File: src/rtl/wb_master_stream.sv
// Pipelined Wishbone initiator: turns a valid/ready command stream into
// Wishbone strobes and returns read data on a first-word-fall-through
// response stream. Reads are only issued when a response slot is
// guaranteed, and reads/writes are never mixed in flight.
module wb_master_stream #(
    parameter int ADDR_BITS       = 23,
    parameter int DATA_BYTES      = 2,
    parameter int MAX_OUTSTANDING = 8,
    parameter int RSP_DEPTH       = 8
) (
    input  logic                      clk,
    input  logic                      areset,
    input  logic                      cmd_i_valid,
    output logic                      cmd_i_ready,
    input  logic [ADDR_BITS-1:0]      cmd_i_addr,
    input  logic                      cmd_i_we,
    input  logic [DATA_BYTES*8-1:0]   cmd_i_data,
    output logic                      rsp_o_valid,
    input  logic                      rsp_o_ready,
    output logic [DATA_BYTES*8-1:0]   rsp_o_data,
    output logic [ADDR_BITS-1:0]      m_wb_addr,
    output logic [DATA_BYTES*8-1:0]   m_wb_dat_m2s,
    input  logic [DATA_BYTES*8-1:0]   m_wb_dat_s2m,
    output logic                      m_wb_we,
    output logic                      m_wb_stb,
    output logic                      m_wb_cyc,
    input  logic                      m_wb_ack,
    input  logic                      m_wb_stall,
    output logic                      busy,
    output logic                      err
);

    localparam int DW    = DATA_BYTES * 8;
    localparam int IF_W  = $clog2(MAX_OUTSTANDING + 1);
    localparam int RC_W  = $clog2(RSP_DEPTH + 1);
    localparam int PTR_W = $clog2(RSP_DEPTH);
    localparam int SUM_W = RC_W + 1;

    localparam logic [IF_W-1:0]  MAX_IF   = IF_W'(MAX_OUTSTANDING);
    localparam logic [SUM_W-1:0] RSP_LIM  = SUM_W'(RSP_DEPTH);

    // Issue register (one strobe slot)
    logic [ADDR_BITS-1:0] issue_addr_p0;
    logic [DW-1:0]        issue_dat_p0;
    logic                 issue_we_p0;
    logic                 issue_vld_p0;

    // Bookkeeping
    logic [IF_W-1:0]      in_flight;
    logic                 we_dir;
    logic                 err_q;

    // Response FIFO
    logic [DW-1:0]        rsp_mem [RSP_DEPTH];
    logic [PTR_W-1:0]     wr_ptr;
    logic [PTR_W-1:0]     rd_ptr;
    logic [RC_W-1:0]      rsp_count;

    logic                 slot_free;
    logic                 credit_ok;
    logic                 dir_ok;
    logic                 rsp_ok;
    logic [SUM_W-1:0]     rd_credit_used;
    logic                 accept;
    logic                 ack_ok;
    logic                 push;
    logic                 pop;

    // Readiness is derived only from registered counts, so a same-cycle
    // ack or pop frees credit one cycle later.
    always_comb begin
        rd_credit_used = SUM_W'(in_flight) + SUM_W'(rsp_count);
        slot_free      = !issue_vld_p0 || !m_wb_stall;
        credit_ok      = in_flight < MAX_IF;
        dir_ok         = (in_flight == '0) || (cmd_i_we == we_dir);
        rsp_ok         = cmd_i_we || (rd_credit_used < RSP_LIM);
        cmd_i_ready    = slot_free && credit_ok && dir_ok && rsp_ok;
        accept         = cmd_i_valid && cmd_i_ready;
        ack_ok         = m_wb_ack && (in_flight != '0);
        push           = ack_ok && !we_dir;
        pop            = rsp_o_valid && rsp_o_ready;
    end

    assign m_wb_addr    = issue_addr_p0;
    assign m_wb_dat_m2s = issue_dat_p0;
    assign m_wb_we      = issue_we_p0;
    assign m_wb_stb     = issue_vld_p0;
    assign m_wb_cyc     = (in_flight != '0);
    assign busy         = (in_flight != '0);
    assign err          = err_q;
    assign rsp_o_valid  = (rsp_count != '0);
    assign rsp_o_data   = rsp_mem[rd_ptr];

    // Strobe valid: set on accept, dropped once the slave takes it.
    always_ff @(posedge clk or posedge areset) begin
        if (areset) begin
            issue_vld_p0 <= 1'b0;
        end else if (accept) begin
            issue_vld_p0 <= 1'b1;
        end else if (!m_wb_stall) begin
            issue_vld_p0 <= 1'b0;
        end
    end

    // Strobe payload: only changes on accept, so it holds through stalls.
    always_ff @(posedge clk) begin
        if (accept) begin
            issue_addr_p0 <= cmd_i_addr;
            issue_dat_p0  <= cmd_i_data;
            issue_we_p0   <= cmd_i_we;
        end
    end

    // Outstanding count, bus direction and sticky stray-ack error.
    always_ff @(posedge clk or posedge areset) begin
        if (areset) begin
            in_flight <= '0;
            we_dir    <= 1'b0;
            err_q     <= 1'b0;
        end else begin
            if (accept && !ack_ok) begin
                in_flight <= in_flight + IF_W'(1);
            end else if (!accept && ack_ok) begin
                in_flight <= in_flight - IF_W'(1);
            end
            if (accept) begin
                we_dir <= cmd_i_we;
            end
            if (m_wb_ack && (in_flight == '0)) begin
                err_q <= 1'b1;
            end
        end
    end

    // Response storage; read credit guarantees a free slot on every push.
    always_ff @(posedge clk) begin
        if (push) begin
            rsp_mem[wr_ptr] <= m_wb_dat_s2m;
        end
    end

    // Response FIFO pointers and occupancy.
    always_ff @(posedge clk or posedge areset) begin
        if (areset) begin
            wr_ptr    <= '0;
            rd_ptr    <= '0;
            rsp_count <= '0;
        end else begin
            if (push) begin
                wr_ptr <= wr_ptr + PTR_W'(1);
            end
            if (pop) begin
                rd_ptr <= rd_ptr + PTR_W'(1);
            end
            if (push && !pop) begin
                rsp_count <= rsp_count + RC_W'(1);
            end else if (!push && pop) begin
                rsp_count <= rsp_count - RC_W'(1);
            end
        end
    end

endmodule
File: config.mk
export PLATFORM = asap7
export DESIGN_NAME = wb_master_stream
export DESIGN_NICKNAME = d
export VERILOG_FILES = /design/src/rtl/wb_master_stream.sv
export SDC_FILE = /design/constraint.sdc
export NUM_CORES = 1
export LEC_CHECK = 0
export ABC_CLOCK_PERIOD_IN_PS = 676
export BUFFER_PORTS_ARGS = -buffer_cell BUFx3_ASAP7_75t_R
export CAP_MARGIN = 10
export CORE_MARGIN = 1.2
export CORE_UTILIZATION = 58
export CORNER = WC
export DETAILED_ROUTE_END_ITERATION = 7
export HOLD_SLACK_MARGIN = 12.0
export PLACE_DENSITY = 0.81
export SYNTH_ARGS = -nofsm -noshare
export SYNTH_HDL_FRONTEND = slang
export SYNTH_SLANG_ARGS = --single-unit
File: constraint.sdc
# times in ps, capacitances in fF
create_clock -name clk -period 676 [get_ports clk]
set_input_delay 33.8 -clock clk [delete_from_list [all_inputs] [get_ports clk]]
set_output_delay 33.8 -clock clk [all_outputs]
set_load 2 [all_outputs]
==> summary.txt, run 1 <==
Run status
  – Status: completed

STA
  – Endpoints failing hold: 0
  – Fmax achieved: 1.53 GHz
  – Minimum clock period: ~650 ps
  – Final setup fails: 0
  – Setup WS post-layout: roughly 23 ps
  – Final worst-path cycle share: 96.5%
  – Hold slack: between 15 and 20 ps
  – Measured slew at the worst slew-check pin: around 260 ps
  – Setup tns final: 0 ps
  – Max-slew headroom: 19.0%
  – RSZ-0062 raised after global routing: no
  – Max-slew violation count: 0
  – Final Skew: between 9 and 10 ps

Setup path
  – Data arrival, critical path: a little over 600 ps
  – Setup CP Type: reg -> out
  – RR Endpoint: rsp_count[3]
  – Critical path, cell by cell: BUFx6f, NAND2x1, OA211x2, OR3x1, OA21x2, BUFx3
  – R2r worst-path depth: 10
  – CP bufs+invs: 2
  – Critical Path Sink Type: output pin
  – Worst path depth: 6
  – Setup crit start kind: register
  – RR Startpoint: in_flight[2]
  – CP required: around 640 ps
  – CP max-delay cell: DFFASRHQNx1
  – Crit Path Max Fanout: 75
  – CP top delay family: flip-flops
  – R2R Setup Slk: 75 ps
  – Largest stage delay, worst path: about 140 ps

Clock tree
  – CTS clock-pin slew for the worst setup and hold paths: between 20 and 30 ps
  – Num CTS Buffers: 17
  – Post_cts resized: 0
  – Clock sinks: around 190
  – Clock Tree Root: BUFx4
  – TritonCTS clock tree: done
  – CTS max path bufs: 2
  – Post-CTS Setup Inserts: 0
  – Clk Latency, worst-skew pair: around 130 ps
  – # H-tree levels: 4

Logic synthesis
  – Post-synthesis cell type count: 32
  – Adder-Cell Fraction of Synth Area: 0.334%
  – Mapped Cells: about 950
  – Largest area contributor in the synthesized netlist: DFFHQNx1
  – Synth top area cells: DFFHQNx1, NAND2x1, OA21x2
  – Avg Inst Size Synth: around 0.13 sq um
  – Sequential-to-total area share from yosys stat: between 40% and 50%
  – Post-synth ARST share: a little under a tenth
  – Main flop type after synthesis: DFFHQNx1
  – Most frequent cell after synthesis: DFFHQNx1
  – Compound-Gate Fraction of Synth Area: a little under a quarter
  – Synth top area share: 40.1%
  – Flops & latches, synth: around 190
  – Xor and xnor area share after synthesis: 1.31%
  – Combinational family with the most area after synthesis: compound AO/OA/AOI/OAI gates
  – Commonest cells post-synth: DFFHQNx1, NAND2x1, OA21x2
  – Yosys Warn Count: 1
  – Synthesized cell area: ~120 sq um
  – Simple-gate portion of the synthesized area: 20.9%

Place
  – Placed cell area: 134 sq um
  – Placer Congestion: ~0.52
  – Buffers added on ports: roughly 120
  – Dpl ws: about 90 ps
  – Detail Placement HPWL: ~1500 microns

Route
  – Residual DRC: 0
  – DRT antenna net count: 0
  – Drt via density: ~6.9
  – TritonRoute pass-1 iters: 4
  – Total wire length: 2850 microns
  – Drt wl/cell: just over 2 microns
  – Initial DRC Count: around 140
  – Vias: ~9500

Global routing
  – First-pass GRT wire length: between 4000 and 5000 microns
  – Vias in the first global route: about 9000
  – GRT Overall Usage: ~12%
  – Largest net degree at the start of global routing: 76
  – Total grt overflow: 0

Finish
  – Share of layout cells above drive strength 1: around half
  – Final net count: 1326
  – Area delta synth->final: 27.7%
  – Ant diodes: 0
  – Final core occ: approximately three quarters
  – Post-route cell area: between 150 and 200 sq um
  – Filler Cell Count: 878

Die
  – Starting Density: between 50% and 60%
  – Die width: approximately 17 microns
  – Row count: 53
  – Core Area: 207 sq um
  – Die area: 286 sq um
  – IO Pins: approximately 120
  – DIE HEIGHT: between 15 and 20 microns

Power
  – Peak VDD IR: 3.89 mV
  – Lkg Pwr: 1.87 uW
  – Power Dens Cells: slightly below 10000 nW/um^2

Worst hold path
  – Hold Crit Class: in -> async

Run
  – Max Cap Violations: 0
[layout make-up]
cell class                      instances  area [sq um]  area share, %
Clock inverter                         13          3.89           2.49
Tie cell                               17         0.744          0.476
Tap cell                              106          3.09           1.98
Multi-Input combinational cell        586          56.8           36.4
Inverter                              113          4.97           3.18
Clock buffer                           19          4.24           2.72
Timing Repair Buffer                  342          27.0           17.3
Sequential cell                       185          55.4           35.5
[how the worst max path moves through the flow]
stage,from,endpoint,slack (ps)
after global routing,rd_ptr[0],rsp_o_data[15],20
after detailed placement,in_flight[2],rsp_count[3],90
after global placement,in_flight[2],rsp_count[3],109
after floorplan,in_flight[0],rsp_count[3],137
after CTS,rd_ptr[0],rsp_o_data[13],36
final,rd_ptr[0],rsp_o_data[15],23
[metal layers]
layer	wire, microns	track usage (%)
M6	0	0
M4	314	4.62
M2	967	25.3
M7	1	0
M5	94	2.97
M3	1470	26.4
[kinds of logic (layout without fill, tap and decap cells)]
group	Yosys count	after routing
compound gates	285	285
fa+ha+maj	2	2
flops	185	185
xor+xnor	10	10
other cells	1	17
simple gates	289	289
buf+inv	175	487
[power breakdown]
| part | internal [uW] | leakage [uW] | total (uW) | switching (uW) |
|---|---|---|---|---|
| Clock | 120 | 0.124 | 236 | 116 |
| Combinational | 401 | 1.16 | 711 | 308 |
| Sequential | 477 | 0.585 | 563 | 84.8 |
[state kept, by name, summed over array words and instances, names as in the netlist]
| signal | count |
|---|---|
| wr_ptr | 3 |
| m_wb_dat_m2s | 16 |
| m_wb_addr | 23 |
| we_dir | 1 |
| rd_ptr | 3 |
| rsp_mem | 128 |
| err | 1 |
| rsp_count | 4 |
| in_flight | 4 |
| m_wb_we | 1 |
| m_wb_stb | 1 |
[stage by stage]
stage / power (uW) / cells
5_1_grt: 1560 / 1381
4_1_cts: 1490 / 1381
6_report: 1510 / 1381
2_1_floorplan: 1100 / 963
3_5_place_dp: 1230 / 1150
3_3_place_gp: 1220 / 1150
[repair_timing]
item / 4_1_cts / 5_1_grt
endpoints found under the hold margin: 194 / 0
endpoints found under the setup margin: 0 / 0
hold buffers: 199 / 0
[layout by cell type (no fill, tap or decap), types with 2 or more instances in the layout]
master / count
AND2x2: 44
AND3x1: 2
AND4x1: 3
AO21x1: 76
AOI21x1: 3
BUFx10: 16
BUFx2: 212
BUFx24: 2
BUFx3: 127
BUFx6f: 2
CKINVDCx10: 3
CKINVDCx5p33: 2
CKINVDCx6p67: 2
CKINVDCx8: 4
DFFASRHQNx1: 17
DFFHQNx1: 168
FAx1: 2
INVx1: 111
INVx2: 2
NAND2x1: 167
NAND3x1: 2
NOR2x1: 19
OA211x2: 51
OA21x2: 132
OAI21x1: 19
OR2x2: 20
OR3x1: 29
TIEHIx1: 17
XNOR2x2: 8
XOR2x2: 2
[worst register-to-register path, stage delays in order (launching register included)]
cell	delay (ps)
DFFASRHQNx1	132
AND4x1	78
NOR2x1	55
NAND2x1	46
FAx1	41
INVx1	29
FAx1	43
INVx1	22
OR3x1	44
OA21x2	29
XOR2x2	49
No activity file was read; power rests on OpenSTA's default activity.
==> inputs of run 2 (changes only) <==
--- a/config.mk
+++ b/config.mk
@@ -5,14 +5,14 @@
 export SDC_FILE = /design/constraint.sdc
 export NUM_CORES = 1
 export LEC_CHECK = 0
-export ABC_CLOCK_PERIOD_IN_PS = 676
+export ABC_CLOCK_PERIOD_IN_PS = 715
 export BUFFER_PORTS_ARGS = -buffer_cell BUFx3_ASAP7_75t_R
 export CAP_MARGIN = 10
+export CORE_ASPECT_RATIO = 0.6
 export CORE_MARGIN = 1.2
 export CORE_UTILIZATION = 58
 export CORNER = WC
 export DETAILED_ROUTE_END_ITERATION = 7
-export HOLD_SLACK_MARGIN = 12.0
 export PLACE_DENSITY = 0.81
 export SYNTH_ARGS = -nofsm -noshare
 export SYNTH_HDL_FRONTEND = slang
==> constraint.sdc (replaced) <==
# times in ps, capacitances in fF
create_clock -name clk -period 715 [get_ports clk]
set_input_delay 35.75 -clock clk [delete_from_list [all_inputs] [get_ports clk]]
set_output_delay 35.75 -clock clk [all_outputs]
set_load 2 [all_outputs]
==> summary.txt, run 2 (synthesis results as in run 1) <==
Run
  – Max Cap Violations: 0 (unchanged)

Finish
  – Ant diodes: 0 (unchanged)
  – Share of layout cells above drive strength 1: 46.5% (-3.4 points)
  – Leading cell type in the layout, fill and taps excluded: DFFHQNx1
  – Final net count: 1245 (-6.1%)
  – Top reg by flops: rsp_mem
  – Post-route cell area: 148 sq um (-5.3%)
  – Final core occ: 71.5% (-3.9 points)
  – Filler Cell Count: 1039 (+18%)
  – Area delta synth->final: 20.9%
  – Most frequent cells in the layout: DFFHQNx1, NAND2x1, OA21x2, BUFx3, BUFx2
  – Largest register FFs: 128 (unchanged)

Die
  – Starting Density: 59.1% (+0.075 points)
  – IO Pins: 124 (unchanged)
  – DIE HEIGHT: 13.6 microns (-19%)
  – Row count: 41 (-23%)
  – Die area: 289 sq um (+0.80%)
  – Die width: 21.1 microns (+25%)
  – Core Area: 207 sq um (-0.13%)

Clock tree
  – TritonCTS clock tree: done
  – CTS clock-pin slew for the worst setup and hold paths: 26 ps (-2 ps)
  – Num CTS Buffers: 17 (unchanged)
  – Post-CTS Setup Inserts: 0 (unchanged)
  – # H-tree levels: 4 (unchanged)
  – Post-CTS Hold Fix Bufs: 122 (-39%)
  – CTS max path bufs: 2 (unchanged)
  – Clk Latency, worst-skew pair: 126 ps (-2 ps)
  – Clock Tree Root: BUFx4
  – Clock sinks: 185 (unchanged)
  – Post_cts resized: 0 (unchanged)

STA
  – Max-slew violation count: 0 (unchanged)
  – RSZ-0062 raised after global routing: no
  – Final worst-path cycle share: 86.5%
  – Measured slew at the worst slew-check pin: 267 ps (+7.79 ps)
  – Setup WS post-layout: 96.3 ps (+72.8 ps)
  – Minimum clock period: between 600 and 700 ps
  – Final Skew: 8.80 ps (-0.658 ps)
  – Fmax achieved: 1.62 GHz
  – Max-slew headroom: 16.5% (-2.4 points)
  – Setup tns final: 0 ps (unchanged)
  – Final setup fails: 0 (unchanged)
  – Endpoints failing hold: 0 (unchanged)

Setup path
  – RR Endpoint: rsp_count[2]
  – RR Startpoint: in_flight[0]
  – Setup crit start kind: register
  – CP required: 808 ps (+166 ps)
  – CP top delay family: simple AND/OR/NAND/NOR gates
  – Critical Path Sink Type: register
  – Worst path depth: 8 (+2)
  – Critical path, cell by cell: AND4x1, NOR2x1, NAND2x1, FAx1, INVx1, FAx1, NAND2x1, OA21x2
  – Crit Path Max Fanout: 8 (-89%)
  – CP bufs+invs: 1 (-1)
  – Setup CP Type: reg -> reg
  – CP startpoint: in_flight[0]
  – Crit path capture: rsp_count[2]
  – CP max-delay cell: DFFASRHQNx1
  – Data arrival, critical path: 712 ps (+93 ps)
  – R2r worst-path depth: 8 (-2)
  – Largest stage delay, worst path: 135 ps (-5 ps)
  – R2R Setup Slk: 96 ps (+21 ps)

Place
  – Dpl ws: 119 ps (+29.0 ps)
  – Detail Placement HPWL: 1500 microns (-0.13%)
  – Buffers added on ports: 123 (unchanged)
  – Placer Congestion: 0.545 (+3.8%)
  – Placed cell area: 133 sq um (-0.74%)

Route
  – Initial DRC Count: 204 (+43%)
  – Residual DRC: 0 (unchanged)
  – Drt via density: 6.96 (+1.3%)
  – TritonRoute pass-1 iters: 3 (-1)
  – Vias: 8884 (-6.4%)
  – Drt wl/cell: 1.93 microns (-6.5%)
  – DRT antenna net count: 0 (unchanged)
  – Total wire length: 2460 microns (-14%)

Global routing
  – First-pass GRT wire length: 3970 microns (-12%)
  – Vias in the first global route: 8213 (-9.0%)
  – Largest net degree at the start of global routing: 83 (+9.2%)
  – Total grt overflow: 0 (unchanged)
  – GRT Overall Usage: 10.5% (-1.7 points)

Power
  – Peak VDD IR: 3.69 mV (-5.1%)
  – P_int: 943 uW (-5.5%)
  – Clock Power Share: 15.9% (+0.3 points)
  – Switch Pwr: 441 uW (-13%)
  – Flop pwr share: 38.3% (+1.0 points)
  – Switching Share: 31.8% (-1.9 points)
  – Combinational power share: 45.8% (-1.3 points)
  – Lkg Pwr: 1.76 uW (-6.0%)
  – Power Dens Cells: 9370 nW/um^2 (-3.0%)

Worst hold path
  – Hold Crit Class: in -> reg

Run status
  – Status: completed
run 2: cell types whose count changed in the layout (fill, tap and decap cells not counted), moves of 2 or more:
cell          previous run  this run
BUFx3                  127       132
INVx3                    0         3
BUFx10                  16        18
CKINVDCx10               3         0
INVx6                    1         3
CKINVDCx8                4         0
BUFx2                  212       127
CKINVDCx6p67             2         0
run 2: worst min-delay path by stage:
stage	start	end	slack, ps	depth (start not counted)
finish	m_wb_dat_s2m[10]	rsp_mem[0][10]	11	4
global route	m_wb_dat_s2m[7]	rsp_mem[0][7]	4	4
CTS	rsp_o_ready	rd_ptr[0]	3	4
detailed placement	m_wb_stall	m_wb_stb	73	2
global placement	m_wb_stall	m_wb_stb	73	2
floorplan	m_wb_stall	m_wb_stb	46	1
run 2: metrics by stage:
stage / hold slack [ps] / cells / power (uW)
2_1_floorplan: 45.7 / 963 / 1040
3_3_place_gp: 72.5 / 1121 / 1150
3_5_place_dp: 72.6 / 1121 / 1160
4_1_cts: 2.57 / 1275 / 1390
5_1_grt: 4.40 / 1276 / 1440
6_report: 10.7 / 1276 / 1390
run 2: worst reg2reg max path: cells and delay by family, from the launching register on:
family / cells / stage delay [ps]
simple gates: 4 / 264
flops: 1 / 135
fa+ha+maj: 2 / 123
compound gates: 1 / 36
buf+inv: 1 / 29
run 2: per-layer routing:
metal | up-vias | global-route usage (%) | wire (microns)
M6 | 0 | 0 | 0
M3 | 515 | 19.8 | 1110
M1 | 3514 | - | -
M2 | 4747 | 25.7 | 1020
M7 | - | 0 | 0
M5 | 0 | 2.33 | 86
M4 | 108 | 3.62 | 244
run 2: final cells by class:
class / instances / area, sq um / area share (%)
Clock inverter: 8 / 0.991 / 0.671
Clock buffer: 24 / 5.34 / 3.61
Multi-Input combinational cell: 586 / 56.8 / 38.4
Tap cell: 82 / 2.39 / 1.62
Sequential cell: 185 / 55.4 / 37.5
Tie cell: 17 / 0.744 / 0.503
Timing Repair Buffer: 261 / 21.1 / 14.3
Inverter: 113 / 4.97 / 3.36
run 2: power groups by stage:
| stage | Sequential (uW) | Combinational, uW | Clock [uW] |
|---|---|---|---|
| global placement | 538 | 616 | 0 |
| floorplan | 528 | 513 | 0 |
| detailed placement | 538 | 621 | 0 |
| global route | 537 | 668 | 230 |
| finish | 531 | 635 | 220 |
| CTS | 530 | 635 | 222 |
==> inputs of run 3 (changes only) <==
--- a/config.mk
+++ b/config.mk
@@ -6,14 +6,15 @@
 export NUM_CORES = 1
 export LEC_CHECK = 0
 export ABC_CLOCK_PERIOD_IN_PS = 715
-export BUFFER_PORTS_ARGS = -buffer_cell BUFx3_ASAP7_75t_R
 export CAP_MARGIN = 10
 export CORE_ASPECT_RATIO = 0.6
 export CORE_MARGIN = 1.2
-export CORE_UTILIZATION = 58
+export CORE_UTILIZATION = 60
 export CORNER = WC
 export DETAILED_ROUTE_END_ITERATION = 7
-export PLACE_DENSITY = 0.81
+export DONT_BUFFER_PORTS = 1
+export PLACE_DENSITY = 0.78
 export SYNTH_ARGS = -nofsm -noshare
 export SYNTH_HDL_FRONTEND = slang
 export SYNTH_SLANG_ARGS = --single-unit
+export TNS_END_PERCENT = 100
==> constraint.sdc (replaced) <==
# times in ps, capacitances in fF
create_clock -name clk -period 715 [get_ports clk]
set_input_delay 107.25 -clock clk [delete_from_list [all_inputs] [get_ports clk]]
set_output_delay 107.25 -clock clk [all_outputs]
set_load 2 [all_outputs]
==> summary.txt, run 3 (synthesis results as in run 1) <==
Worst hold path
  – Worst Hold Endpoint: we_dir
  – Hold Crit Class: in -> reg
  – Min-delay src: cmd_i_we
  – Hold Crit Depth: 3 (-1)

Setup path
  – Setup CP Type: reg -> out
  – R2r worst-path depth: 10 (+2)
  – Setup crit start kind: register
  – RR Endpoint: rsp_count[3]
  – R2R Setup Slk: 105 ps (+9 ps)
  – Data arrival, critical path: 568 ps (-144 ps)
  – Crit Path Max Fanout: 17 (+9)
  – Critical Path Sink Type: output pin
  – CP required: 608 ps (-201 ps)
  – RR Startpoint: in_flight[1]

Die
  – Core Area: 198 sq um (-4.1%)
  – Starting Density: 61.7% (+2.5 points)
  – DIE HEIGHT: 13.5 microns (-1.4%)
  – IO Pins: 124 (unchanged)
  – Die area: 280 sq um (-2.9%)
  – Die width: 20.8 microns (-1.5%)
  – Row count: 40 (-2.4%)

Global routing
  – GRT Overall Usage: 10.0% (-0.48 points)
  – Vias in the first global route: 7050 (-14%)
  – GR Layer Usage M2: 26.0% (+0.36 points)
  – Largest net degree at the start of global routing: 83 (unchanged)
  – First-pass GRT wire length: 3620 microns (-8.9%)
  – M4 usage: 4.16% (+0.53 points)
  – Total grt overflow: 0 (unchanged)
  – Grt peak-use layer: M2
  – Routing usage on M3: 16.5% (-3.3 points)

Clock tree
  – # H-tree levels: 4 (unchanged)
  – Clk Latency, worst-skew pair: 127 ps (about the same)
  – CTS max path bufs: 2 (unchanged)
  – Post_cts resized: 0 (unchanged)
  – Num CTS Buffers: 17 (unchanged)
  – Clock Tree Root: BUFx4
  – Clock sinks: 185 (unchanged)
  – TritonCTS clock tree: done
  – CTS clock-pin slew for the worst setup and hold paths: 27 ps (about the same)

Finish
  – Post-route cell area: 129 sq um (-12%)
  – Top reg by flops: rsp_mem
  – Filler Cell Count: 1025 (-1.3%)
  – Area delta synth->final: 5.82%
  – Leading cell type in the layout, fill and taps excluded: DFFHQNx1
  – Layout Cells excl Fill: 1044 (-18%)
  – Ant diodes: 0 (unchanged)
  – Final net count: 1015 (-18%)
  – Largest register FFs: 128 (unchanged)
  – Most frequent cells in the layout: DFFHQNx1, NAND2x1, OA21x2
  – Final core occ: 65.3% (-6.2 points)
  – Share of layout cells above drive strength 1: 33.7% (-13 points)

Route
  – M2 Wirelength: 985 microns (-3.3%)
  – Vias: 7883 (-11%)
  – M3 routed WL: 909 microns (-18%)
  – TritonRoute pass-1 iters: 3 (unchanged)
  – Initial DRC Count: 207 (+1.5%)
  – WL M4: 262 microns (+7.4%)
  – DRT antenna net count: 0 (unchanged)
  – Total wire length: 2280 microns (-7.3%)
  – Drt via density: 7.55 (+8.5%)
  – Drt wl/cell: 2.19 microns (+13%)
  – Residual DRC: 0 (unchanged)

STA
  – Max-slew violation count: 0 (unchanged)
  – Final Skew: 9.09 ps (+0.294 ps)
  – Endpoints failing hold: 0 (unchanged)
  – Measured slew at the worst slew-check pin: 241 ps (-26.1 ps)
  – Fmax achieved: 1.48 GHz (-8.3%)
  – RSZ-0062 raised after global routing: no
  – Max-slew headroom: 24.7% (+8.2 points)
  – Setup tns final: 0 ps (unchanged)
  – Final setup fails: 0 (unchanged)
  – Final worst-path cycle share: 94.4% (+7.9 points)
  – Minimum clock period: 675 ps (+56.2 ps)

Place
  – Detail Placement HPWL: 1520 microns (+1.7%)
  – Placer Congestion: 0.566 (+3.8%)
  – Placed cell area: 122 sq um (-8.3%)
  – Buffers added on ports: 0 (-100%)
  – Placed Cells: 994 (-11%)

Power
  – Power Dens Cells: 10100 nW/um^2 (+8.1%)
  – Lkg Pwr: 1.47 uW (-16%)
  – Peak VDD IR: 5.46 mV (+48%)

Run status
  – Status: completed

Run
  – Max Cap Violations: 0 (unchanged)
[run 3: cell count changes in the layout (fill, tap and decap cells not counted)]
cell,delta
BUFx4f,+4
INVx6,-3
BUFx3,-126
BUFx8,-1
CKINVDCx5p33,-1
BUFx6f,-1
BUFx5,+2
INVx3,-1
BUFx24,+2
BUFx2,-104
INVx5,+1
BUFx10,-2
[run 3: how the worst max path moves through the flow]
| stage | depth (start not counted) | endpoint | startpoint |
|---|---|---|---|
| floorplan | 12 | rsp_count[3] | in_flight[0] |
| global placement | 10 | rsp_count[3] | in_flight[1] |
| detailed placement | 10 | rsp_count[3] | in_flight[1] |
| CTS | 3 | rsp_o_data[12] | rd_ptr[2] |
| global route | 3 | rsp_o_data[12] | rd_ptr[2] |
| finish | 3 | rsp_o_data[10] | rd_ptr[2] |
[run 3: area by class of cell]
class / count / area, sq um / share of cell area (%)
repair buffers: 31 / 2.55 / 1.97
tie cells: 17 / 0.744 / 0.575
multi-input cells: 586 / 56.8 / 43.9
well taps: 80 / 2.33 / 1.80
flip-flops and latches: 185 / 55.4 / 42.8
inverters: 113 / 4.97 / 3.84
clock inverters: 4 / 0.350 / 0.270
clock buffers: 28 / 6.17 / 4.77
[run 3: through the flow]
| step | power (uW) | hold slack [ps] | worst slack (ps) |
|---|---|---|---|
| after floorplan | 1040 | 75.7 | 176 |
| after global placement | 1080 | 78.2 | 136 |
| after detailed placement | 1080 | 79.6 | 127 |
| after CTS | 1310 | 3.61 | 41.6 |
| after global routing | 1360 | 0.295 | 17.3 |
| final | 1310 | 6.11 | 40.0 |
[run 3: critical path, cell delays in order, from the launching register on]
cell and delay, ps:
DFFASRHQNx1 170, INVx1 148, OR3x1 82, OA21x2 37
[run 3: per-layer routing]
metal	share of wire [%]	vias to the layer above
M2	43	4221
M5	5.4	2
M1	-	3054
M3	40	486
M4	11	120
M7	0	-
M6	0	0
[run 3: what timing repair did]
item	CTS	global route
endpoints found under the hold margin	131	0
setup buffers	0	0
hold buffers	18	0
[run 3: power by group]
part,total (uW),internal (uW),switching [uW]
Combinational,548,293,254
Sequential,532,452,79.3
Clock,232,144,87.6
Total,1310,889,421
